The PDK used here is ASAP7 with modified .lib files: the timing, capacitance and power values were changed, while the .lef, .gds and wire RC files are unchanged. All results below are for the modified .lib, and differ from what the original PDK gives.

[src/rtl/data_bus_responder_pkg.sv]
// Shared definitions for the data bus responder: FSM states, the MMIO
// register map and the location of the RAM/MMIO select bit.
package data_bus_responder_pkg;

    typedef enum logic [1:0] {
        IDLE,
        WAIT,
        ACCESS,
        RESP
    } state_t;

    localparam int MMIO_OFF_W = 4;

    localparam logic [MMIO_OFF_W-1:0] MMIO_LED    = 4'h0;
    localparam logic [MMIO_OFF_W-1:0] MMIO_CYCLE  = 4'h1;
    localparam logic [MMIO_OFF_W-1:0] MMIO_STATUS = 4'h2;

    // The top address bit steers a request to MMIO (1) or RAM (0)
    function automatic int mmio_sel_bit(input int addr_w);
        return addr_w - 1;
    endfunction

endpackage

[src/rtl/data_bus_responder_mmio_regs.sv]
// Memory-mapped I/O register file: LED register, free-running cycle
// counter and a read-to-clear sticky error flag for unmapped accesses.
import data_bus_responder_pkg::*;

module mmio_regs #(
    parameter int DATA_W = 32,
    parameter int LED_W  = 8
) (
    input  logic                  clk,
    input  logic                  rst,
    input  logic                  wr_en,
    input  logic                  rd_en,
    input  logic [MMIO_OFF_W-1:0] offset,
    input  logic [DATA_W-1:0]     wdata,
    output logic [DATA_W-1:0]     rdata,
    output logic                  unmapped,
    output logic [LED_W-1:0]      led_out
);

    logic [LED_W-1:0] led_q;
    logic [31:0]      cycle_q;
    logic             sticky_q;

    assign led_out = led_q;

    // Decode the offset into read data and a flag for holes in the map
    always_comb begin
        rdata    = '0;
        unmapped = 1'b1;
        case (offset)
            MMIO_LED: begin
                rdata    = DATA_W'(led_q);
                unmapped = 1'b0;
            end
            MMIO_CYCLE: begin
                rdata    = DATA_W'(cycle_q);
                unmapped = 1'b0;
            end
            MMIO_STATUS: begin
                rdata    = DATA_W'(sticky_q);
                unmapped = 1'b0;
            end
            default: begin
                rdata    = '0;
                unmapped = 1'b1;
            end
        endcase
    end

    // Register updates: a CYCLE write overrides the increment, and a new
    // error takes priority over the clear caused by reading STATUS
    always_ff @(posedge clk) begin
        if (rst) begin
            led_q    <= '0;
            cycle_q  <= '0;
            sticky_q <= 1'b0;
        end else begin
            if (wr_en && offset == MMIO_CYCLE) begin
                cycle_q <= 32'(wdata);
            end else begin
                cycle_q <= cycle_q + 32'd1;
            end

            if (wr_en && offset == MMIO_LED) begin
                led_q <= wdata[LED_W-1:0];
            end

            if ((wr_en || rd_en) && unmapped) begin
                sticky_q <= 1'b1;
            end else if (rd_en && offset == MMIO_STATUS) begin
                sticky_q <= 1'b0;
            end
        end
    end

endmodule

[src/rtl/data_bus_responder.sv]
// Target end of the core's data load/store handshake. Accepts one request
// at a time, inserts WAIT_STATES idle cycles, then serves it from the
// external synchronous RAM or from the MMIO register file.
import data_bus_responder_pkg::*;

module data_bus_responder #(
    parameter int ADDR_W      = 18,
    parameter int DATA_W      = 32,
    parameter int WAIT_STATES = 1,
    parameter int LED_W       = 8
) (
    input  logic              clk,
    input  logic              rst,
    input  logic              req,
    input  logic              we,
    input  logic [ADDR_W-1:0] addr,
    input  logic [DATA_W-1:0] wdata,
    output logic              ack,
    output logic [DATA_W-1:0] rdata,
    output logic              err,
    output logic [ADDR_W-2:0] mem_address,
    output logic [DATA_W-1:0] mem_data,
    output logic              mem_wren,
    input  logic [DATA_W-1:0] mem_q,
    output logic [LED_W-1:0]  led_out
);

    localparam int SEL_BIT = mmio_sel_bit(ADDR_W);

    state_t            state;
    logic [3:0]        wait_cnt;
    logic [ADDR_W-1:0] addr_q;
    logic              we_q;
    logic [DATA_W-1:0] wdata_q;
    logic [DATA_W-1:0] mmio_rdata_q;
    logic              ack_q;
    logic              err_q;

    logic              is_mmio;
    logic              mmio_wr;
    logic              mmio_rd;
    logic [DATA_W-1:0] mmio_rdata;
    logic              mmio_unmapped;

    assign is_mmio = addr_q[SEL_BIT];
    assign mmio_wr = (state == ACCESS) && is_mmio && we_q;
    assign mmio_rd = (state == ACCESS) && is_mmio && !we_q;

    // RAM is driven straight from the request latches; the write enable is
    // confined to the single ACCESS cycle of a RAM store
    assign mem_address = addr_q[ADDR_W-2:0];
    assign mem_data    = wdata_q;
    assign mem_wren    = (state == ACCESS) && we_q && !is_mmio;

    assign ack = ack_q;
    assign err = err_q;

    mmio_regs #(
        .DATA_W (DATA_W),
        .LED_W  (LED_W)
    ) u_mmio_regs (
        .clk      (clk),
        .rst      (rst),
        .wr_en    (mmio_wr),
        .rd_en    (mmio_rd),
        .offset   (addr_q[MMIO_OFF_W-1:0]),
        .wdata    (wdata_q),
        .rdata    (mmio_rdata),
        .unmapped (mmio_unmapped),
        .led_out  (led_out)
    );

    // Handshake FSM with wait-state counter; ack and err are registered so
    // they are high exactly for the RESP cycle
    always_ff @(posedge clk) begin
        if (rst) begin
            state        <= IDLE;
            wait_cnt     <= '0;
            addr_q       <= '0;
            we_q         <= 1'b0;
            wdata_q      <= '0;
            mmio_rdata_q <= '0;
            ack_q        <= 1'b0;
            err_q        <= 1'b0;
        end else begin
            ack_q <= 1'b0;
            err_q <= 1'b0;
            case (state)
                IDLE: begin
                    if (req) begin
                        addr_q   <= addr;
                        we_q     <= we;
                        wdata_q  <= wdata;
                        wait_cnt <= 4'(WAIT_STATES);
                        state    <= (WAIT_STATES > 0) ? WAIT : ACCESS;
                    end
                end
                WAIT: begin
                    wait_cnt <= wait_cnt - 4'd1;
                    if (wait_cnt <= 4'd1) begin
                        state <= ACCESS;
                    end
                end
                ACCESS: begin
                    mmio_rdata_q <= mmio_rdata;
                    ack_q        <= 1'b1;
                    err_q        <= is_mmio && mmio_unmapped;
                    state        <= RESP;
                end
                RESP: begin
                    state <= IDLE;
                end
                default: begin
                    state <= IDLE;
                end
            endcase
        end
    end

    // Load data is only presented alongside ack; RAM data arrives from the
    // synchronous RAM one cycle after ACCESS, i.e. during RESP
    always_comb begin
        rdata = '0;
        if (ack_q && !we_q) begin
            rdata = is_mmio ? mmio_rdata_q : mem_q;
        end
    end

endmodule
[config.mk]
export PLATFORM = asap7
export DESIGN_NAME = data_bus_responder
export DESIGN_NICKNAME = d
export VERILOG_FILES = /design/src/rtl/data_bus_responder_pkg.sv /design/src/rtl/data_bus_responder_mmio_regs.sv /design/src/rtl/data_bus_responder.sv
export SDC_FILE = /design/constraint.sdc
export NUM_CORES = 1
export LEC_CHECK = 0
export ABC_AREA = 1
export BUFFER_PORTS_ARGS = -buffer_cell BUFx4_ASAP7_75t_R
export CAP_MARGIN = 30
export CORE_MARGIN = 3
export CORE_UTILIZATION = 43
export CORNER = WC
export CTS_CLUSTER_DIAMETER = 50
export CTS_CLUSTER_SIZE = 8
export DETAILED_ROUTE_END_ITERATION = 7
export HOLD_SLACK_MARGIN = 6.0
export PLACE_DENSITY = 0.66
export SETUP_SLACK_MARGIN = 5.0
export SYNTH_ARGS = -nofsm -noshare
export SYNTH_HDL_FRONTEND = slang
export SYNTH_SLANG_ARGS = --single-unit
export WC_NLDM_LIB_FILES = /design/modified/asap7sc7p5t_AO_RVT_SS_nldm_211120.lib /design/modified/asap7sc7p5t_INVBUF_RVT_SS_nldm_220122.lib /design/modified/asap7sc7p5t_OA_RVT_SS_nldm_211120.lib /design/modified/asap7sc7p5t_SIMPLE_RVT_SS_nldm_211120.lib /design/modified/asap7sc7p5t_SEQ_RVT_SS_nldm_220123.lib
[constraint.sdc]
# times in ps, capacitances in fF
create_clock -name clk -period 415 [get_ports clk]
set_clock_uncertainty 5 [all_clocks]
set_input_delay 41.5 -clock clk [delete_from_list [all_inputs] [get_ports clk]]
set_output_delay 41.5 -clock clk [all_outputs]
set_load 0.5 [all_outputs]
[asap7_excerpts/config.mk]
# Some lines of asap7/config.mk
# The design's config.mk overrides what is set with ?=.
export DONT_USE_CELLS          = *x1p*_ASAP7* *xp*_ASAP7*
export DONT_USE_CELLS          += SDF* ICG*
export IO_PLACER_H             ?= M4
export IO_PLACER_V             ?= M5
export PLACE_DENSITY ?= 0.60
export MIN_ROUTING_LAYER       ?= M2
export MIN_CLK_ROUTING_LAYER   ?= M4
export MAX_ROUTING_LAYER       ?= M7
[asap7_excerpts/tech.lef]
# Some lines of asap7/lef/asap7_tech_1x_201209.lef
LAYER M1
  TYPE ROUTING ;
  DIRECTION VERTICAL ;
  PITCH 0.036 ;
  WIDTH 0.018 ;
END M1
LAYER M2
  TYPE ROUTING ;
  DIRECTION HORIZONTAL ;
  WIDTH 0.018 ;
  PITCH 0.045 0.036 ;
END M2
LAYER M3
  TYPE ROUTING ;
  DIRECTION VERTICAL ;
  PITCH 0.036 ;
  WIDTH 0.018 ;
END M3
LAYER M4
  TYPE ROUTING ;
  DIRECTION HORIZONTAL ;
  PITCH 0.048 ;
  WIDTH 0.024 ;
END M4
LAYER M5
  TYPE ROUTING ;
  DIRECTION VERTICAL ;
  PITCH 0.048 ;
  WIDTH 0.024 ;
END M5
LAYER M6
  TYPE ROUTING ;
  DIRECTION HORIZONTAL ;
  PITCH 0.064 ;
  WIDTH 0.032 ;
END M6
LAYER M7
  TYPE ROUTING ;
  DIRECTION VERTICAL ;
  PITCH 0.064 ;
  WIDTH 0.032 ;
  TYPE ROUTING ;
  DIRECTION VERTICAL ;
END M7
# Some lines of asap7/lef/asap7sc7p5t_28_R_1x_220121a.lef
SITE asap7sc7p5t
  CLASS CORE ;
  SIZE 0.054 BY 0.270 ;
END asap7sc7p5t
[asap7_excerpts/setRC.tcl]
# Some lines of asap7/setRC.tcl
# kohm/um and fF/um, for estimates until the routed wires are extracted.
set_layer_rc -layer M2 -resistance 4.62311E-02 -capacitance 1.84542E-01
set_layer_rc -layer M3 -resistance 3.63251E-02 -capacitance 1.53955E-01
set_layer_rc -layer M4 -resistance 2.03083E-02 -capacitance 1.89434E-01
set_layer_rc -layer M5 -resistance 1.93005E-02 -capacitance 1.71593E-01
set_layer_rc -layer M6 -resistance 1.18619E-02 -capacitance 1.76146E-01
set_layer_rc -layer M7 -resistance 1.25311E-02 -capacitance 1.47030E-01
set_wire_rc -signal -resistance 3.23151E-02 -capacitance 1.73323E-01
set_wire_rc -clock -resistance 5.13971E-02 -capacitance 1.44549E-01
[asap7_excerpts/modified/cells.lib]
/* modified .lib: these are not the original PDK's values */
/* An excerpt, not the whole library; the values are the modified ones that the flow read. It holds,
   for a selection of cell families, the type with the most total area after synthesis (run 1). Some
   cells of the worst setup path after layout (run 1) are included. Delay tables are given for some
   arcs of that path, cut to the rows and columns near its slews and loads. Where several tables fit
   an arc's edges, the slowest sets its delay; tables that set no delay on this path are left out.
   The other tables are samples, cut to their first index points. All files have the units and
   conditions of the first. Everything else is left out. */
/* /design/modified/asap7sc7p5t_AO_RVT_SS_nldm_211120.lib (modified) */
library (asap7sc7p5t_AO_RVT_SS_nldm_211120) {
  delay_model : table_lookup;
  capacitive_load_unit (1,ff);
  leakage_power_unit : "1pW";
  time_unit : "1ps";
  voltage_unit : "1V";
  nom_voltage : 0.63;
  lu_table_template (delay_template_7x7_x1) {
    variable_1 : input_net_transition;
    variable_2 : total_output_net_capacitance;
  }
  cell (AO21x1_ASAP7_75t_R) {
    area : 0.08748;
    leakage_power () {
      value : 2329.53;
    }
    pin (Y) {
      direction : output;
      function : "(A1 * A2) + (B)";
      timing () {
        related_pin : "A1";
        timing_sense : positive_unate;
        timing_type : combinational;
        cell_rise (delay_template_7x7_x1) {
          index_1 ("5, 10");
          index_2 ("0.72, 1.44");
          values ( \
            "24.5304, 29.7503", \
            "25.7857, 31.0087" \
          );
        }
      }
    }
    pin (A1) {
      direction : input;
      capacitance : 0.478491;
    }
    pin (A2) {
      direction : input;
      capacitance : 0.491274;
    }
    pin (B) {
      direction : input;
      capacitance : 0.492101;
    }
  }
}
/* /design/modified/asap7sc7p5t_INVBUF_RVT_SS_nldm_220122.lib (modified) */
library (asap7sc7p5t_INVBUF_RVT_SS_nldm_211120) {
  lu_table_template (delay_template_7x7_x1) {
    variable_1 : input_net_transition;
    variable_2 : total_output_net_capacitance;
  }
  cell (BUFx2_ASAP7_75t_R) {
    area : 0.0729;
    leakage_power () {
      value : 1791.61;
    }
    pin (Y) {
      direction : output;
      function : "A";
    }
    pin (A) {
      direction : input;
      capacitance : 0.38494;
    }
  }
  cell (BUFx6f_ASAP7_75t_R) {
    area : 0.1458;
    pin (Y) {
      direction : output;
      function : "A";
      timing () {
        related_pin : "A";
        timing_sense : positive_unate;
        timing_type : combinational;
        cell_fall (delay_template_7x7_x1) {
          index_1 ("10, 20, 40");
          index_2 ("2.88, 5.76, 11.52, 23.04, 46.08");
          values ( \
            "21.0198, 23.7738, 28.4082, 36.7122, 52.5034", \
            "23.9108, 26.7198, 31.4056, 39.7016, 55.5116", \
            "29.6217, 32.4498, 37.1111, 45.3775, 61.1837" \
          );
        }
      }
    }
    pin (A) {
      direction : input;
      capacitance : 0.850622;
    }
  }
  cell (INVx1_ASAP7_75t_R) {
    area : 0.04374;
    leakage_power () {
      value : 735.444;
    }
    pin (Y) {
      direction : output;
      function : "!A";
      timing () {
        related_pin : "A";
        timing_sense : negative_unate;
        timing_type : combinational;
        cell_rise (delay_template_7x7_x1) {
          index_1 ("40, 80, 160");
          index_2 ("1.44, 2.88");
          values ( \
            "26.5579, 36.5367", \
            "35.6415, 49.4248", \
            "47.3824, 66.6415" \
          );
        }
      }
    }
    pin (A) {
      direction : input;
      capacitance : 0.613492;
    }
  }
}
/* /design/modified/asap7sc7p5t_OA_RVT_SS_nldm_211120.lib (modified) */
library (asap7sc7p5t_OA_RVT_SS_nldm_211120) {
  lu_table_template (delay_template_7x7_x1) {
    variable_1 : input_net_transition;
    variable_2 : total_output_net_capacitance;
  }
  power_lut_template (power_template_7x7_x1) {
    variable_1 : input_transition_time;
    variable_2 : total_output_net_capacitance;
  }
  cell (OA211x2_ASAP7_75t_R) {
    area : 0.11664;
    leakage_power () {
      value : 3771.13;
    }
    pin (Y) {
      direction : output;
      function : "(A1 * B * C) + (A2 * B * C)";
      timing () {
        related_pin : "B";
        timing_sense : positive_unate;
        timing_type : combinational;
        when : "(A1 * A2 * C)";
        cell_fall (delay_template_7x7_x1) {
          index_1 ("20, 40, 80");
          index_2 ("1.44, 2.88");
          values ( \
            "48.9358, 54.2251", \
            "54.9065, 60.1922", \
            "67.8276, 72.9737" \
          );
        }
      }
      internal_power () {
        related_pin : "C";
        when : "(!A1 * A2 * B)";
        rise_power (power_template_7x7_x1) {
          index_1 ("5, 10");
          index_2 ("1.44, 2.88");
          values ( \
            "0.0980587, 0.100628", \
            "0.0975977, 0.100175" \
          );
        }
      }
    }
    pin (A1) {
      direction : input;
      capacitance : 0.402741;
    }
    pin (A2) {
      direction : input;
      capacitance : 0.428449;
    }
    pin (B) {
      direction : input;
      capacitance : 0.324798;
    }
    pin (C) {
      direction : input;
      capacitance : 0.333889;
    }
  }
}
/* /design/modified/asap7sc7p5t_SIMPLE_RVT_SS_nldm_211120.lib (modified) */
library (asap7sc7p5t_SIMPLE_RVT_SS_nldm_211120) {
  lu_table_template (delay_template_7x7_x1) {
    variable_1 : input_net_transition;
    variable_2 : total_output_net_capacitance;
  }
  power_lut_template (power_template_7x7_x1) {
    variable_1 : input_transition_time;
    variable_2 : total_output_net_capacitance;
  }
  cell (AND3x1_ASAP7_75t_R) {
    area : 0.08748;
    leakage_power () {
      value : 1764.13;
    }
    pin (Y) {
      direction : output;
      function : "(A * B * C)";
      timing () {
        related_pin : "A";
        timing_sense : positive_unate;
        timing_type : combinational;
        cell_rise (delay_template_7x7_x1) {
          index_1 ("5, 10");
          index_2 ("0.72, 1.44, 2.88");
          values ( \
            "25.2431, 29.8352, 37.8018", \
            "26.196, 30.761, 38.7504" \
          );
        }
      }
    }
    pin (A) {
      direction : input;
      capacitance : 0.630968;
    }
    pin (B) {
      direction : input;
      capacitance : 0.587803;
    }
    pin (C) {
      direction : input;
      capacitance : 0.586894;
    }
  }
  cell (NAND2x1_ASAP7_75t_R) {
    area : 0.08748;
    leakage_power () {
      value : 1988.8;
    }
    pin (Y) {
      direction : output;
      function : "(!A) + (!B)";
      timing () {
        related_pin : "A";
        timing_sense : negative_unate;
        timing_type : combinational;
        cell_rise (delay_template_7x7_x1) {
          index_1 ("5, 10, 20");
          index_2 ("0.72, 1.44, 2.88");
          values ( \
            "10.8693, 14.3158, 21.0635", \
            "12.0632, 15.5393, 22.315", \
            "14.632, 18.087, 24.863" \
          );
        }
      }
      internal_power () {
        related_pin : "B";
        rise_power (power_template_7x7_x1) {
          index_1 ("5, 10, 20");
          index_2 ("0.72, 1.44");
          values ( \
            "0.148641, 0.15329", \
            "0.142536, 0.148357", \
            "0.137796, 0.140936" \
          );
        }
      }
    }
    pin (A) {
      direction : input;
      capacitance : 0.860156;
    }
    pin (B) {
      direction : input;
      capacitance : 0.859733;
    }
  }
  cell (NOR2x1_ASAP7_75t_R) {
    area : 0.08748;
    leakage_power () {
      value : 1366.06;
    }
    pin (Y) {
      direction : output;
      function : "(!A * !B)";
      timing () {
        related_pin : "B";
        timing_sense : negative_unate;
        timing_type : combinational;
        cell_fall (delay_template_7x7_x1) {
          index_1 ("20, 40, 80");
          index_2 ("0.72, 1.44, 2.88, 5.76");
          values ( \
            "13.9134, 17.3529, 23.7675, 36.4595", \
            "18.5379, 23.2215, 30.5367, 43.2413", \
            "25.1045, 31.6986, 41.7373, 57.0605" \
          );
        }
      }
    }
    pin (A) {
      direction : input;
      capacitance : 1.05303;
    }
    pin (B) {
      direction : input;
      capacitance : 1.07033;
    }
  }
  cell (OR3x1_ASAP7_75t_R) {
    area : 0.08748;
    leakage_power () {
      value : 1105.6;
    }
    pin (Y) {
      direction : output;
      function : "(A) + (B) + (C)";
      timing () {
        related_pin : "A";
        timing_sense : positive_unate;
        timing_type : combinational;
        cell_rise (delay_template_7x7_x1) {
          index_1 ("5, 10, 20");
          index_2 ("0.72, 1.44, 2.88");
          values ( \
            "20.0208, 25.0928, 34.8118", \
            "21.8358, 26.9328, 36.6975", \
            "25.4555, 30.5254, 40.1792" \
          );
        }
      }
    }
    pin (A) {
      direction : input;
      capacitance : 0.433851;
    }
    pin (B) {
      direction : input;
      capacitance : 0.403613;
    }
    pin (C) {
      direction : input;
      capacitance : 0.404025;
    }
  }
  cell (XOR2x2_ASAP7_75t_R) {
    area : 0.16038;
    leakage_power () {
      value : 3225.7;
    }
    pin (Y) {
      direction : output;
      function : "(A * !B) + (!A * B)";
      timing () {
        related_pin : "A";
        timing_sense : positive_unate;
        timing_type : combinational;
        when : "!B";
        cell_rise (delay_template_7x7_x1) {
          index_1 ("5, 10");
          index_2 ("1.44, 2.88");
          values ( \
            "31.7487, 37.6169", \
            "33.1486, 39.0043" \
          );
        }
      }
    }
    pin (A) {
      direction : input;
      capacitance : 0.694749;
    }
    pin (B) {
      direction : input;
      capacitance : 0.738948;
    }
  }
}
/* /design/modified/asap7sc7p5t_SEQ_RVT_SS_nldm_220123.lib (modified) */
library (asap7sc7p5t_SEQ_RVT_SS_nldm_220123) {
  lu_table_template (delay_template_7x7) {
    variable_1 : input_net_transition;
    variable_2 : total_output_net_capacitance;
  }
  power_lut_template (passive_power_template_7x1) {
    variable_1 : input_transition_time;
  }
  cell (DFFHQNx1_ASAP7_75t_R) {
    area : 0.2916;
    leakage_power () {
      value : 5383.49;
    }
    pin (QN) {
      direction : output;
      function : "IQN";
      timing () {
        related_pin : "CLK";
        timing_sense : non_unate;
        timing_type : rising_edge;
        cell_fall (delay_template_7x7) {
          index_1 ("10, 20");
          index_2 ("1.44, 2.88, 5.76");
          values ( \
            "96.4533, 112.424, 135.659", \
            "100.868, 116.828, 140.072" \
          );
        }
      }
    }
    pin (CLK) {
      direction : input;
      capacitance : 0.5181;
      internal_power () {
        when : "(!D * !QN)";
        fall_power (passive_power_template_7x1) {
          index_1 ("5, 10");
          values ( \
            "0.392633, 0.390803" \
          );
        }
      }
    }
    pin (D) {
      direction : input;
      capacitance : 0.608682;
    }
    ff (IQN,IQNN) {
      clocked_on : "CLK";
      next_state : "!D";
    }
  }
}
The following results are with the modified .lib, not the original.
# Word level (Yosys, flattened, before mapping)

Cells that the tools add are included.

Memories: 0
Register bits after elaboration: 132
Latch bits: 0
Output and inout bits: 92
Logic and storage cells: 58
RAM bits: 0
Memory bits (read-only): 0

Multiplexer cells: 13
Magnitude comparators: 1
Shifts and indexed selects: 0
Div/mod/pow operators: 0
Equality and inequality tests: 7
Add/sub/neg operators: 2
$mul: 0
Bitwise gates (word level): 1
Reduce and logical (&&, ||, !) cells: 23

Operator list:

| cell                  | number |
|---|---|
| $mux 32               | 3 |
| $pmux 32 s3           | 1 |
| $add 32x1->32 const B | 1 |
| $logic_and 1x1->1     | 11 |
| $pmux 2 s4            | 1 |
| $pmux 4 s2            | 1 |
| $reduce_and 2->1      | 3 |
| $eq 2x2->1 const B    | 2 |
| $eq 4x1->1 const B    | 1 |
| $eq 4x2->1 const B    | 1 |
| $le 4x1->1 const B    | 1 |
| $logic_not 4->1       | 1 |
| $mux 1                | 4 |
| $mux 2                | 2 |
| $mux 4                | 1 |
| $ne 2x2->1 const B    | 2 |
| $reduce_bool 2->1     | 2 |
| $sub 4x1->4 const B   | 1 |
| $reduce_or 3->1       | 1 |
| $eq 2x1->1 const B    | 1 |
| $logic_not 1->1       | 2 |
| $logic_not 2->1       | 1 |
| $reduce_or 2->1       | 1 |
| $logic_or 1x1->1      | 1 |
| $not 1->1             | 1 |

# Logic depth before layout (Yosys ltp)

Gate-level depths: netlist (run 1).

Depth after elaboration: 6
Mapped depth: 10

# By module

From an unflattened synthesis (run 1), not the netlist that was laid out.

Cell total of the unflattened synthesis: 937
Area total of the unflattened synthesis: 115.678 µm²

By module, submodules not included:

| module             | cells each | area each (µm²) | instances | seq. area each (µm²) |
|---|---|---|---|---|
| data_bus_responder | 516        | 67.141          | 1         | 26.536 |
| mmio_regs          | 421        | 48.537          | 1         | 11.956 |

# Worst setup path after synthesis (run 1)

No wires, ideal clock.

Kind: flip-flop to flip-flop
From: reg state[1]
To: reg addr_q[17]
Cell stages (with the launch flop): 8
Library setup time: 33.2 ps
Path slack: 52.7 ps
Data required time: 376.8 ps
Arrival time: 324.1 ps
Path through: DFFHQNx1 -> INVx1 -> OR3x1 -> BUFx3 -> BUFx2 -> NAND2x1 -> OA211x2 -> BUFx2

Word-level cells in the longest chain between the ends: 2

RTL lines:

| item                       | RTL line                 | text |
|---|---|---|
| from (decl)                | data_bus_responder.sv:30 | `state_t state;` |
| from (signal assigned)     | data_bus_responder.sv:95 | `state <= (WAIT_STATES > 0) ? WAIT : ACCESS;` |
| $logic_not 2->1            | data_bus_responder.sv:88 | `case (state)` |
| $reduce_and 2->1 (no line) | n/a                      |  |
| to (signal assigned)       | data_bus_responder.sv:91 | `addr_q <= addr;` |
| to (decl)                  | data_bus_responder.sv:32 | `logic [ADDR_W-1:0] addr_q;` |

No other way between the ends.
A chain may end at the register's enable or synchronous reset.

# Worst setup path after layout (run 1)

From: reg we_q
To: out rdata[18]

Word-level cells in the longest chain between the ends: 3

RTL lines:

| item                   | RTL line                  | text |
|---|---|---|
| from (decl)            | data_bus_responder.sv:33  | `logic we_q;` |
| from (signal assigned) | data_bus_responder.sv:92  | `we_q <= we;` |
| $logic_not 1->1        | data_bus_responder.sv:124 | `if (ack_q && !we_q) begin` |
| $logic_and 1x1->1      | data_bus_responder.sv:124 |  |
| $mux 32                | data_bus_responder.sv:124 |  |
| to (decl)              | data_bus_responder.sv:19  | `output logic [DATA_W-1:0] rdata,` |

No other way between the ends.

# Cells and area after synthesis (run 1), for the excerpt's cell types

Instances and area:

| cell type                     | number | area (µm²) |
|---|---|---|
| DFFHQNx1                      | 132    | 38.491 |
| NAND2x1                       | 178    | 15.571 |
| OA211x2                       | 89     | 10.381 |
| BUFx2                         | 109    | 7.946 |
| INVx1                         | 137    | 5.992 |
| NOR2x1                        | 55     | 4.811 |
| AO21x1                        | 37     | 3.237 |
| AND3x1                        | 34     | 2.974 |
| XOR2x2                        | 14     | 2.245 |
| BUFx6f                        | 4      | 0.583 |
| OR3x1                         | 2      | 0.175 |
| types not in the excerpt (20) | 208    | 22.934 |
| total                         | 999    | 115.342 |

# Worst setup path after layout (run 1), arc by arc

Extracted parasitics: loads include the wires, and delays are computed at the effective capacitance, not at the whole load.

Kind: flip-flop to output port
Clock arrival at the launching flip-flop: 90.4 ps

Arcs:

| cell type | pins      | transitions  | input wire delay (ps) | input slew (ps) | fanout | load (fF) | cell delay (ps) | output arrival (ps) |
|---|---|---|---|---|---|---|---|---|
| DFFHQNx1  | CLK -> QN | rise -> fall | 0.0                   | 18.0            | 2      | 1.76      | 103.4           | 193.8 |
| INVx1     | A -> Y    | fall -> rise | 0.1                   | 53.5            | 3      | 2.60      | 38.7            | 232.6 |
| NOR2x1    | B -> Y    | rise -> fall | 0.1                   | 49.5            | 2      | 1.72      | 26.7            | 259.5 |
| BUFx6f    | A -> Y    | fall -> fall | 0.1                   | 31.7            | 31     | 13.46     | 33.8            | 293.4 |
| OA211x2   | B -> Y    | fall -> fall | 5.6                   | 32.1            | 1      | 1.05      | 51.1            | 350.0 |
| BUFx6f    | A -> Y    | fall -> fall | 0.1                   | 18.7            | 1      | 1.14      | 21.8            | 371.9 |

Arrival time: 372.2 ps
Data required time: 368.5 ps
Path slack: -3.7 ps

The following results are with the modified .lib, not the original.
==> results of run 1 <==
[path summary, 6_finish.rpt]
check / from / endpoint / slack [ps] / cells after the start
max: we_q / rdata[18] / -4 / 5
min: addr[14] / addr_q[14] / 11 / 3
max reg2reg: state[0] / u_mmio_regs.cycle_q[14] / 32 / 7
min reg2reg: u_mmio_regs.led_out[3] / u_mmio_regs.led_out[3] / 96 / 1
[routing by layer]
layer  track usage, %  part of all wire, %  vias to the layer above  routed length, µm
M1                  -                    -                     3382                  -
M2               15.1                   44                     4264               1220
M3               10.6                   40                      368               1120
M4               3.88                   12                      107                323
M5               2.39                  4.8                        0                136
M6                  0                    0                        0                  0
M7                  0                    0                        -                  0
[sequential cells by signal, summed over array words and instances (netlist names)]
signal and cells:
mem_data 32, err 1, addr_q 18, u_mmio_regs.sticky_q 1
wait_cnt 4, u_mmio_regs.led_out 8, we_q 1, u_mmio_regs.cycle_q 32
state 2, mmio_rdata_q 32, ack 1
[power by group]
group	internal (µW)	switching, µW
registers	291	18.3
logic	83.1	75.6
clock network	124	135
total	498	229
[through the flow]
stage          util [%]  hold slack [ps]  cell area (µm²)
2_1_floorplan         -             62.3              115
4_1_cts            52.9             6.23              137
6_report           54.0             11.1              140
3_3_place_gp       48.8             82.1              127
5_1_grt            54.0             5.41              140
3_5_place_dp       48.8             81.7              127
[synth_stat cells (all sizes together)]
cell	number	area share [%]
INV	144	5.6
AND4	1	0.088
OR2	1	0.076
AO21	37	2.8
OAI21	41	4.1
NAND2	180	14
AOI22	7	0.88
XOR2	15	2.1
OR4	1	0.088
NAND3	7	0.97
OA211	89	9.0
NOR2	58	4.6
OA21	51	4.5
NOR3	3	0.42
DFFHQN	132	33
AND2	11	0.83
BUF	169	12
AOI21	5	0.51
AOI211	8	1.2
AND3	36	2.8
AO22	1	0.11
OR3	2	0.15
[cells by family after synthesis]
| kind of cell | share of synthesized area (%) |
|---|---|
| AND/OR/NAND/NOR | 23.7 |
| XOR/XNOR | 2.10 |
| flip-flops | 33.4 |
| buffers and inverters | 17.7 |
| AO/OA/AOI/OAI | 23.2 |
[critical path: cells and delay by family, from the launching register on]
family          cells  cell delay (ps)
flops               1              103
buf+inv             3               94
compound gates      1               51
simple gates        1               27
[repair_timing]
item | in CTS | in global routing
endpoints found under the hold margin | 64 | 37
gates resized for setup | 64 | 2
hold buffers | 54 | 37
setup buffers | 1 | 0
endpoints found under the setup margin | 32 | 31
[final cells by class]
cell class / instances / area [µm²] / area share [%]
inverter: 144 / 6.47 / 4.62
timing repair buffer: 296 / 30.3 / 21.6
clock buffer: 20 / 3.98 / 2.84
tap: 118 / 3.44 / 2.45
multi-input combinational: 554 / 56.5 / 40.3
sequential: 132 / 38.5 / 27.4
clock inverter: 12 / 1.08 / 0.769
==> flow_summary_export.csv, run 1 <==
group,metric,value,unit
layout,n_antenna_cell,0,
placed_design,gp_congestion,0.555,
timing,worst_slew_pin_slew,121,ps
route,first_pass_iters,4,
cts,cts-htree-levels,4,
timing,post-route-period-util,101,%
placed_design,numPortBuffers,177,
setup_path,cp_data_arrival_time,372,ps
outcome,status,"finished, violations left",
cts,clk_path_buf_depth,2,
timing,timing.final.ws_setup,-3.69,ps
die,ios,178,
cts,clk_pin_slew,18,ps
job,max-cap-violations,0,
timing,slew_headroom,62.1,%
synthesis,synth_seq_area_share,33.4,%
power,power_density,5200,mW/mm²
timing,slew_viol_final,0,
layout,final_cell_mix,"NAND2x1 (178), BUFx4 (147), INVx1 (135)",
synthesis,syn_area_per_cell,0.115,µm²
route,drt_iter0_drc,173,
timing,hold_viol,0,
route,drc,0,
cts,cts-buffers-inserted,17,
die,die_y,22.4,µm
layout,final_common_cell,"NAND2x1",
setup_path,cp_slowest_cell,"DFFHQNx1",
placed_design,hpwlAfterDp,2.21,mm
timing,setup_tns,-39.4,ps
power,peakVddDrop,2320,µV
synthesis,netlist_instances,999,
die,core,260,µm²
setup_path,crit_path_max_fanout,31,
layout,area_growth_syn_to_layout,21.6,%
route,final_antenna_net_count,0,
synthesis,synth_fp_nets,1085,
setup_path,start_kind,"flip-flop",
placed_design,dp_slack,36.2,ps
setup_path,slowest_delay,103,ps
timing,period_needed,419,ps
global_route,grt_overflow,0,
layout,n_fill_cell,1393,
power,power.total,729,µW
global_route,grt_max_degree,66,
synthesis,ys_ff_latch,132,
die,num_rows,59,
outcome,violations,"setup timing",
route,vias,8121,
cts,clock_sinks,132,
placed_design,dp_cells,1152,
synthesis,yosysWarningCount,1,
setup_path,crit_chain,"INVx1, NOR2x1, BUFx6f, OA211x2, BUFx6f",
setup_path,path_class,"flip-flop to primary output",
layout,layout.nets,1231,
setup_path,end_kind,"primary output",
synthesis,yosys.cell_types.count,31,
setup_path,cp.required,369,ps
layout,layout.cells.non_filler,1276,
die,die_w,22.4,µm
route,wirelength,2.81,mm
timing,finalSetupViolCount,22,
timing,rsz0062_at_grt,"yes",
global_route,grt_pass1_vias,7338,
layout,drive_gt1_share,44.0,%
min_path,min_path_type,"input pin to flip-flop",
setup_path,path_common_cell,"BUFx6f",
global_route,grt_pass1_wl,4.14,mm
timing,fmax,2.39,GHz
route,via_per_inst,6.36,
power,p_leak,2.62,µW
cts,cts_tree,"done",
global_route,grt_util_all_layers,6.46,%
cts,cts.root.buffer_cell,"BUFx4",
route,wl_per_cell,2.20,µm
die,initial_core_util,44.4,%
die,fp.dieArea,501,µm²
cts,clock_latency,92,ps
synthesis,syn_area,115,µm²
No activity file was read; power rests on OpenSTA's default activity.
==> run 2: changes to the inputs <==
ABC_AREA = not set   (was 1)
PLACE_DENSITY = 0.67   (was 0.66)
The following results are with the modified .lib, not the original.
==> flow_summary_export.csv, run 2 <==
group,metric,value,unit
global_route,top_usage_layer,"M2",
power,p_switching,203,µW
setup_path,crit_path_max_fanout,6,
setup_path,path_class,"flip-flop to flip-flop",
timing,finalSetupViolCount,17,
layout,layout.cells.non_filler,1097,
timing,slew_headroom,50.2,%
placed_design,hpwlAfterDp,2.06,mm
setup_path,end_kind,"flip-flop",
synthesis,synth_seq_area_share,36.9,%
setup_path,cp_slowest_cell,"DFFHQNx1",
outcome,violations,"setup timing",
power,pwr-share-clk,35.9,%
route,vias,7680,
layout,multi_input_area,49.7,µm²
timing,hold_slack,9.23,ps
setup_path,crit_cells,6,
setup_path,r2r_cells,6,
synthesis,synth-main-ff-cell,"DFFHQNx1",
cts,clock_sinks,132,
synthesis,syn_area,104,µm²
synthesis,netlist.area_leader.share,36.9,%
power,p_int,474,µW
synthesis,synthTopCellsByCount,"BUFx2 (179), DFFHQNx1 (132), OA211x2 (101)",
outcome,status,"finished, violations left",
power,power_density,5140,mW/mm²
layout,area_growth_syn_to_layout,26.5,%
synthesis,netlist_instances,867,
layout,layout.nets,1058,
global_route,grt_pass1_wl,3.95,mm
layout,regArea,38.5,µm²
die,ios,178,
timing,worst_slew_pin_slew,159,ps
global_route,grt_util_all_layers,6.70,%
route,first_pass_iters,4,
layout,final_cell_mix,"BUFx4 (150), DFFHQNx1 (132), OA211x2 (101)",
synthesis,synth_area_leaders,"DFFHQNx1 (37%), BUFx2 (12%), OA211x2 (11%)",
setup_path,ff2ff_setup_slack,-28,ps
setup_path,cp.required,473,ps
cts,cts-buffers-inserted,17,
min_path,min_path_type,"input pin to flip-flop",
placed_design,dp_slack,-45.4,ps
synthesis,yosysMostFrequentCell,"BUFx2",
cts,clk_pin_slew,18,ps
cts,cts.root.buffer_cell,"BUFx4",
setup_path,cp_data_arrival_time,501,ps
cts,cts-htree-levels,4,
die,die_w,21.6,µm
global_route,use_m3,10.5,%
setup_path,start_kind,"flip-flop",
layout,drive_gt1_share,55.6,%
timing,slew_viol_final,0,
timing,post-route-period-util,107,%
synthesis,synth_comb_area_leader,"simple AND/OR/NAND/NOR gates",
setup_path,r2r-start,"u_mmio_regs.cycle_q[2]",
global_route,grtUsagem2,15.2,%
route,via_per_inst,7.00,
layout,final_common_cell,"BUFx4",
synthesis,synth_fp_nets,953,
synthesis,yosysWarningCount,1,
layout,n_antenna_cell,0,
synthesis,yosys.cell_types.count,33,
cts,clock_latency,91,ps
timing,fmax,2.26,GHz
power,p_leak,2.64,µW
cts,clk_path_buf_depth,2,
power,peakVddDrop,2110,µV
placed_design,dp_cells,1035,
route,wirelength,2.69,mm
global_route,use_m4,5.74,%
timing,hold_viol,0,
power,switching_share,29.9,%
route,drc,0,
power,seq_power_share,43.1,%
setup_path,slowest_delay,101,ps
global_route,grt_overflow,0,
synthesis,synth-simple-area-share,24.1,%
die,die_y,21.6,µm
route,final_antenna_net_count,0,
setup_path,crit_chain,"OR5x1, OR3x1, BUFx6f, OR2x2, OR5x2, NAND3x1",
timing,timing.final.ws_setup,-28.0,ps
setup_path,path_buf_inv,1,
layout,final_core_util,56.2,%
layout,n_fill_cell,1132,
placed_design,numPortBuffers,177,
setup_path,setup.worst_path.end,"u_mmio_regs.cycle_q[23]",
setup_path,startpoint,"u_mmio_regs.cycle_q[2]",
synthesis,synth_compound_area_share,21.9,%
synthesis,synthAdderAreaFrac,0,%
synthesis,synthArstFlopShare,0,%
job,max-cap-violations,0,
timing,setup_tns,-280,ps
synthesis,synthXorXnorAreaFrac,1.23,%
global_route,grt_pass1_vias,6918,
timing,rsz0062_at_grt,"yes",
power,share_comb_of_total_power,20.9,%
placed_design,gp_congestion,0.542,
die,fp.dieArea,466,µm²
die,core,235,µm²
synthesis,syn_area_per_cell,0.120,µm²
synthesis,ys_ff_latch,132,
die,num_rows,56,
route,drt_iter0_drc,179,
setup_path,timing.rr.end,"u_mmio_regs.cycle_q[23]",
die,initial_core_util,44.4,%
cts,cts_tree,"done",
route,wl_per_cell,2.45,µm
synthesis,yosys.area.top_type,"DFFHQNx1",
timing,period_needed,443,ps
setup_path,cpLargestDelayFamily,"simple AND/OR/NAND/NOR gates",
global_route,grt_max_degree,41,
run 2: changes by cell type after synthesis, moves of 33 or more:
cell | before | now
BUFx3 | 53 | 1
NAND2x1 | 178 | 44
INVx1 | 137 | 71
OR3x1 | 2 | 69
OR2x2 | 1 | 57
OAI21x1 | 41 | 8
BUFx2 | 109 | 179
run 2: cell type report:
type / instances / share of cell area, %
Multi-Input combinational cell: 481 / 37.6
Sequential cell: 132 / 29.1
Timing Repair Buffer: 268 / 24.7
Clock buffer: 20 / 2.88
Tap cell: 112 / 2.47
Inverter: 71 / 2.45
Clock inverter: 12 / 0.695
Timing Repair inverter: 1 / 0.0883
run 2: timing repair:
action	in CTS	in global routing
hold endpoints to repair	6	0
setup buffers	8	13
gates cloned	1	6
pin swaps	22	26
endpoints found under the setup margin	48	85
resized for setup	12	60
hold buffers	2	0
run 2: stage by stage:
step / cell area [µm²] / total power (µW)
finish: 132 / 680
global route: 132 / 702
CTS: 128 / 674
detailed placement: 121 / 431
global placement: 121 / 431
floorplan: 105 / 394
run 2: worst register-to-register path, stage by stage, from the launching register on:
cell	delay, ps
DFFHQNx1	101
OR5x1	92
OR3x1	54
BUFx6f	26
OR2x2	43
OR5x2	79
NAND3x1	17
run 2: how the worst min path moves through the flow:
stage / startpoint / end / slack (ps) / cells past startpoint
floorplan: rst / err / 65 / 2
detailed placement: rst / state[0] / 87 / 2
finish: rst / state[0] / 9 / 3
global route: rst / wait_cnt[1] / 7 / 3
CTS: rst / wait_cnt[1] / 7 / 3
global placement: rst / wait_cnt[1] / 87 / 2
run 2: cell families after synthesis:
logic type | after synthesis
compound gates | 197
simple gates | 276
buf+inv | 254
xor+xnor | 8
flops | 132
run 2: per-layer routing:
metal	vias to the layer above	wire, µm
M1	3043	-
M2	4112	1080
M3	448	1040
M4	77	468
M5	0	93
M6	0	0
M7	-	0
run 2: power groups by stage:
stage	Sequential, µW	Combinational (µW)	Clock [µW]
after detailed placement	301	131	0
after global placement	300	130	0
after global routing	294	152	256
after floorplan	299	94.2	0
after CTS	294	135	246
final	293	142	244
==> run 3: changes to the inputs <==
CORE_UTILIZATION = 55   (was 43)
PLACE_DENSITY = 0.82   (was 0.67)
SYNTH_HIERARCHICAL = 1   (was not set)
SYNTH_MINIMUM_KEEP_SIZE = 0   (was not set)
The following results are with the modified .lib, not the original.
==> flow_summary_export.csv, run 3 <==
group,metric,value,unit
outcome,violations,"setup timing",
timing,setup_tns,-810,ps
job,max-cap-violations,0,
global_route,grt_pass1_wl,3.77,mm
cts,clk_path_buf_depth,2,
power,power_density,5440,mW/mm²
route,wirelength,2.65,mm
setup_path,end_kind,"flip-flop",
global_route,grt_util_all_layers,7.23,%
setup_path,start_kind,"flip-flop",
die,core,196,µm²
synthesis,synthArstFlopShare,0,%
route,wl_m2,929,µm
layout,area_growth_syn_to_layout,20.3,%
timing,timing.final.ws_setup,-50.8,ps
layout,layout.cells.non_filler,1096,
setup_path,cp.required,490,ps
global_route,grt_pass1_vias,6992,
route,first_pass_iters,4,
cts,clock_sinks,132,
cts,cts-htree-levels,4,
placed_design,numPortBuffers,177,
min_path,whs_endpoint,"err",
cts,cts.root.buffer_cell,"BUFx4",
min_path,min_path_type,"input pin to flip-flop",
cts,cts-buffers-inserted,17,
layout,layout.nets,1067,
synthesis,synth_area_leaders,"DFFHQNx1 (35%), OA211x2 (13%), BUFx2 (11%)",
timing,rsz0062_at_grt,"yes",
placed_design,hpwlAfterDp,1.96,mm
die,num_rows,51,
route,wl_per_cell,2.42,µm
setup_path,path_common_cell,"BUFx6f",
setup_path,cp_data_arrival_time,541,ps
timing,fmax,2.15,GHz
timing,finalSetupViolCount,29,
synthesis,yosys.area.top_type,"DFFHQNx1",
placed_design,gp_congestion,0.546,
synthesis,yosysMostFrequentCell,"BUFx2",
global_route,grt_max_degree,66,
power,p_leak,2.76,µW
placed_design,dp_slack,-55.2,ps
timing,post-route-period-util,112,%
layout,final_cell_mix,"BUFx4 (146), DFFHQNx1 (132), OA211x2 (127)",
setup_path,r2r-start,"u_mmio_regs/cycle_q[3]",
global_route,grt_overflow,0,
synthesis,netlist.area_leader.share,34.5,%
timing,worst_slew_pin_slew,148,ps
timing,hold_viol,0,
synthesis,synth_fp_nets,1004,
synthesis,synth_seq_area_share,34.5,%
route,drc,0,
power,peakVddDrop,2550,µV
min_path,hp-start,"rst",
synthesis,syn_area,111,µm²
timing,period_needed,466,ps
setup_path,crit_chain,"OR5x1, BUFx6f, BUFx6f, OR3x2, OR4x1, AND2x2, AO32x1",
placed_design,dp_cells,1030,
cts,clock_latency,91,ps
setup_path,cp_slowest_cell,"DFFHQNx1",
min_path,whs_path_depth,4,
layout,n_antenna_cell,0,
die,initial_core_util,57.0,%
route,via_per_inst,7.13,
synthesis,yosys.cell_types.count,32,
setup_path,r2r_cells,7,
layout,drive_gt1_share,56.7,%
synthesis,netlist_instances,918,
synthesis,yosysWarningCount,33,
die,fp.dieArea,409,µm²
layout,final_common_cell,"BUFx4",
setup_path,crit_path_max_fanout,7,
die,die_w,20.2,µm
synthesis,syn_area_per_cell,0.121,µm²
synthesis,synthTopCellsByCount,"BUFx2 (170), DFFHQNx1 (132), OA211x2 (127)",
setup_path,path_class,"flip-flop to flip-flop",
route,dr_wl_m4,429,µm
timing,slew_viol_final,0,
cts,cts_tree,"done",
route,vias,7812,
setup_path,timing.rr.end,"u_mmio_regs/cycle_q[24]",
route,drt_iter0_drc,189,
setup_path,slowest_delay,101,ps
synthesis,ys_ff_latch,132,
die,die_y,20.2,µm
setup_path,ff2ff_setup_slack,-51,ps
die,ios,178,
synthesis,synth-main-ff-cell,"DFFHQNx1",
route,route.m3.wl,1.15,mm
cts,clk_pin_slew,19,ps
power,power.total,728,µW
outcome,status,"finished, violations left",
route,final_antenna_net_count,0,
timing,slew_headroom,53.8,%
run 3: changes by cell type in the layout (fill, tap and decap cells not counted), moves of 8 or more:
| cell | previous run | this run |
|---|---|---|
| NAND2x1 | 43 | 80 |
| OAI22x1 | 0 | 8 |
| AO32x1 | 3 | 14 |
| NAND2x2 | 1 | 11 |
| OA22x2 | 8 | 0 |
| AOI21x1 | 16 | 4 |
| OA211x2 | 101 | 127 |
| OR3x1 | 69 | 24 |
| OA21x2 | 41 | 11 |
| AND2x2 | 13 | 21 |
run 3: metal layers:
metal  part of all wire [%]  GRT usage [%]
M6                        0              0
M7                        0              0
M2                       35           14.7
M5                      5.3           2.82
M4                       16           5.55
M3                       43           12.7
run 3: final cells by class:
| type | instances | area [µm²] |
|---|---|---|
| clock buffers | 21 | 4.07 |
| clock inverters | 11 | 0.846 |
| fillers | 893 | 61.6 |
| inverters | 76 | 3.59 |
| multi-input cells | 483 | 50.0 |
| flip-flops and latches | 132 | 38.5 |
| well taps | 102 | 2.97 |
| repair buffers | 270 | 33.9 |
| repair inverters | 1 | 0.0875 |
run 3: critical path, delay by kind of cell, from the launching register on:
| family | cells | cell delay [ps] |
|---|---|---|
| buf+inv | 2 | 50 |
| flops | 1 | 101 |
| simple gates | 4 | 254 |
| compound gates | 1 | 43 |
run 3: cell families after synthesis:
| kind of cell | share of synthesized area (%) |
|---|---|
| DFF | 34.5 |
| AOI/OAI and AO/OA | 19.4 |
| and+or+nand+nor | 23.3 |
| buffers and inverters | 22.0 |
| xor gates and xnor gates | 0.720 |
run 3: how the worst max path moves through the flow:
| stage | from | slack (ps) | depth (start not counted) | end |
|---|---|---|---|---|
| CTS | u_mmio_regs/cycle_q[4] | -50 | 7 | u_mmio_regs/cycle_q[23] |
| floorplan | u_mmio_regs/cycle_q[2] | -101 | 8 | u_mmio_regs/cycle_q[31] |
| finish | u_mmio_regs/cycle_q[3] | -51 | 7 | u_mmio_regs/cycle_q[24] |
| detailed placement | u_mmio_regs/cycle_q[3] | -55 | 6 | u_mmio_regs/cycle_q[31] |
| global route | u_mmio_regs/cycle_q[3] | -56 | 7 | u_mmio_regs/cycle_q[23] |
| global placement | u_mmio_regs/cycle_q[4] | -51 | 6 | u_mmio_regs/cycle_q[31] |
run 3: what timing repair did:
action,in CTS,in global routing
resized for setup,15,95
hold endpoints to repair,5,0
pin swaps,14,34
gates cloned,3,8
hold buffers,3,0
setup buffers,10,11
setup endpoints to repair,63,64
run 3: stage by stage:
step,hold WS [ps],instance area (µm²),utilization (%)
CTS,14.2,129,65.8
floorplan,25.0,113,-
detailed placement,73.0,121,61.7
global route,10.8,134,68.5
global placement,71.6,121,61.7
finish,16.7,134,68.5
run 3: where the power goes:
part,switching [µW],internal [µW]
registers,13.0,293
clock network,127,123
logic,79.0,91.0
total,219,507
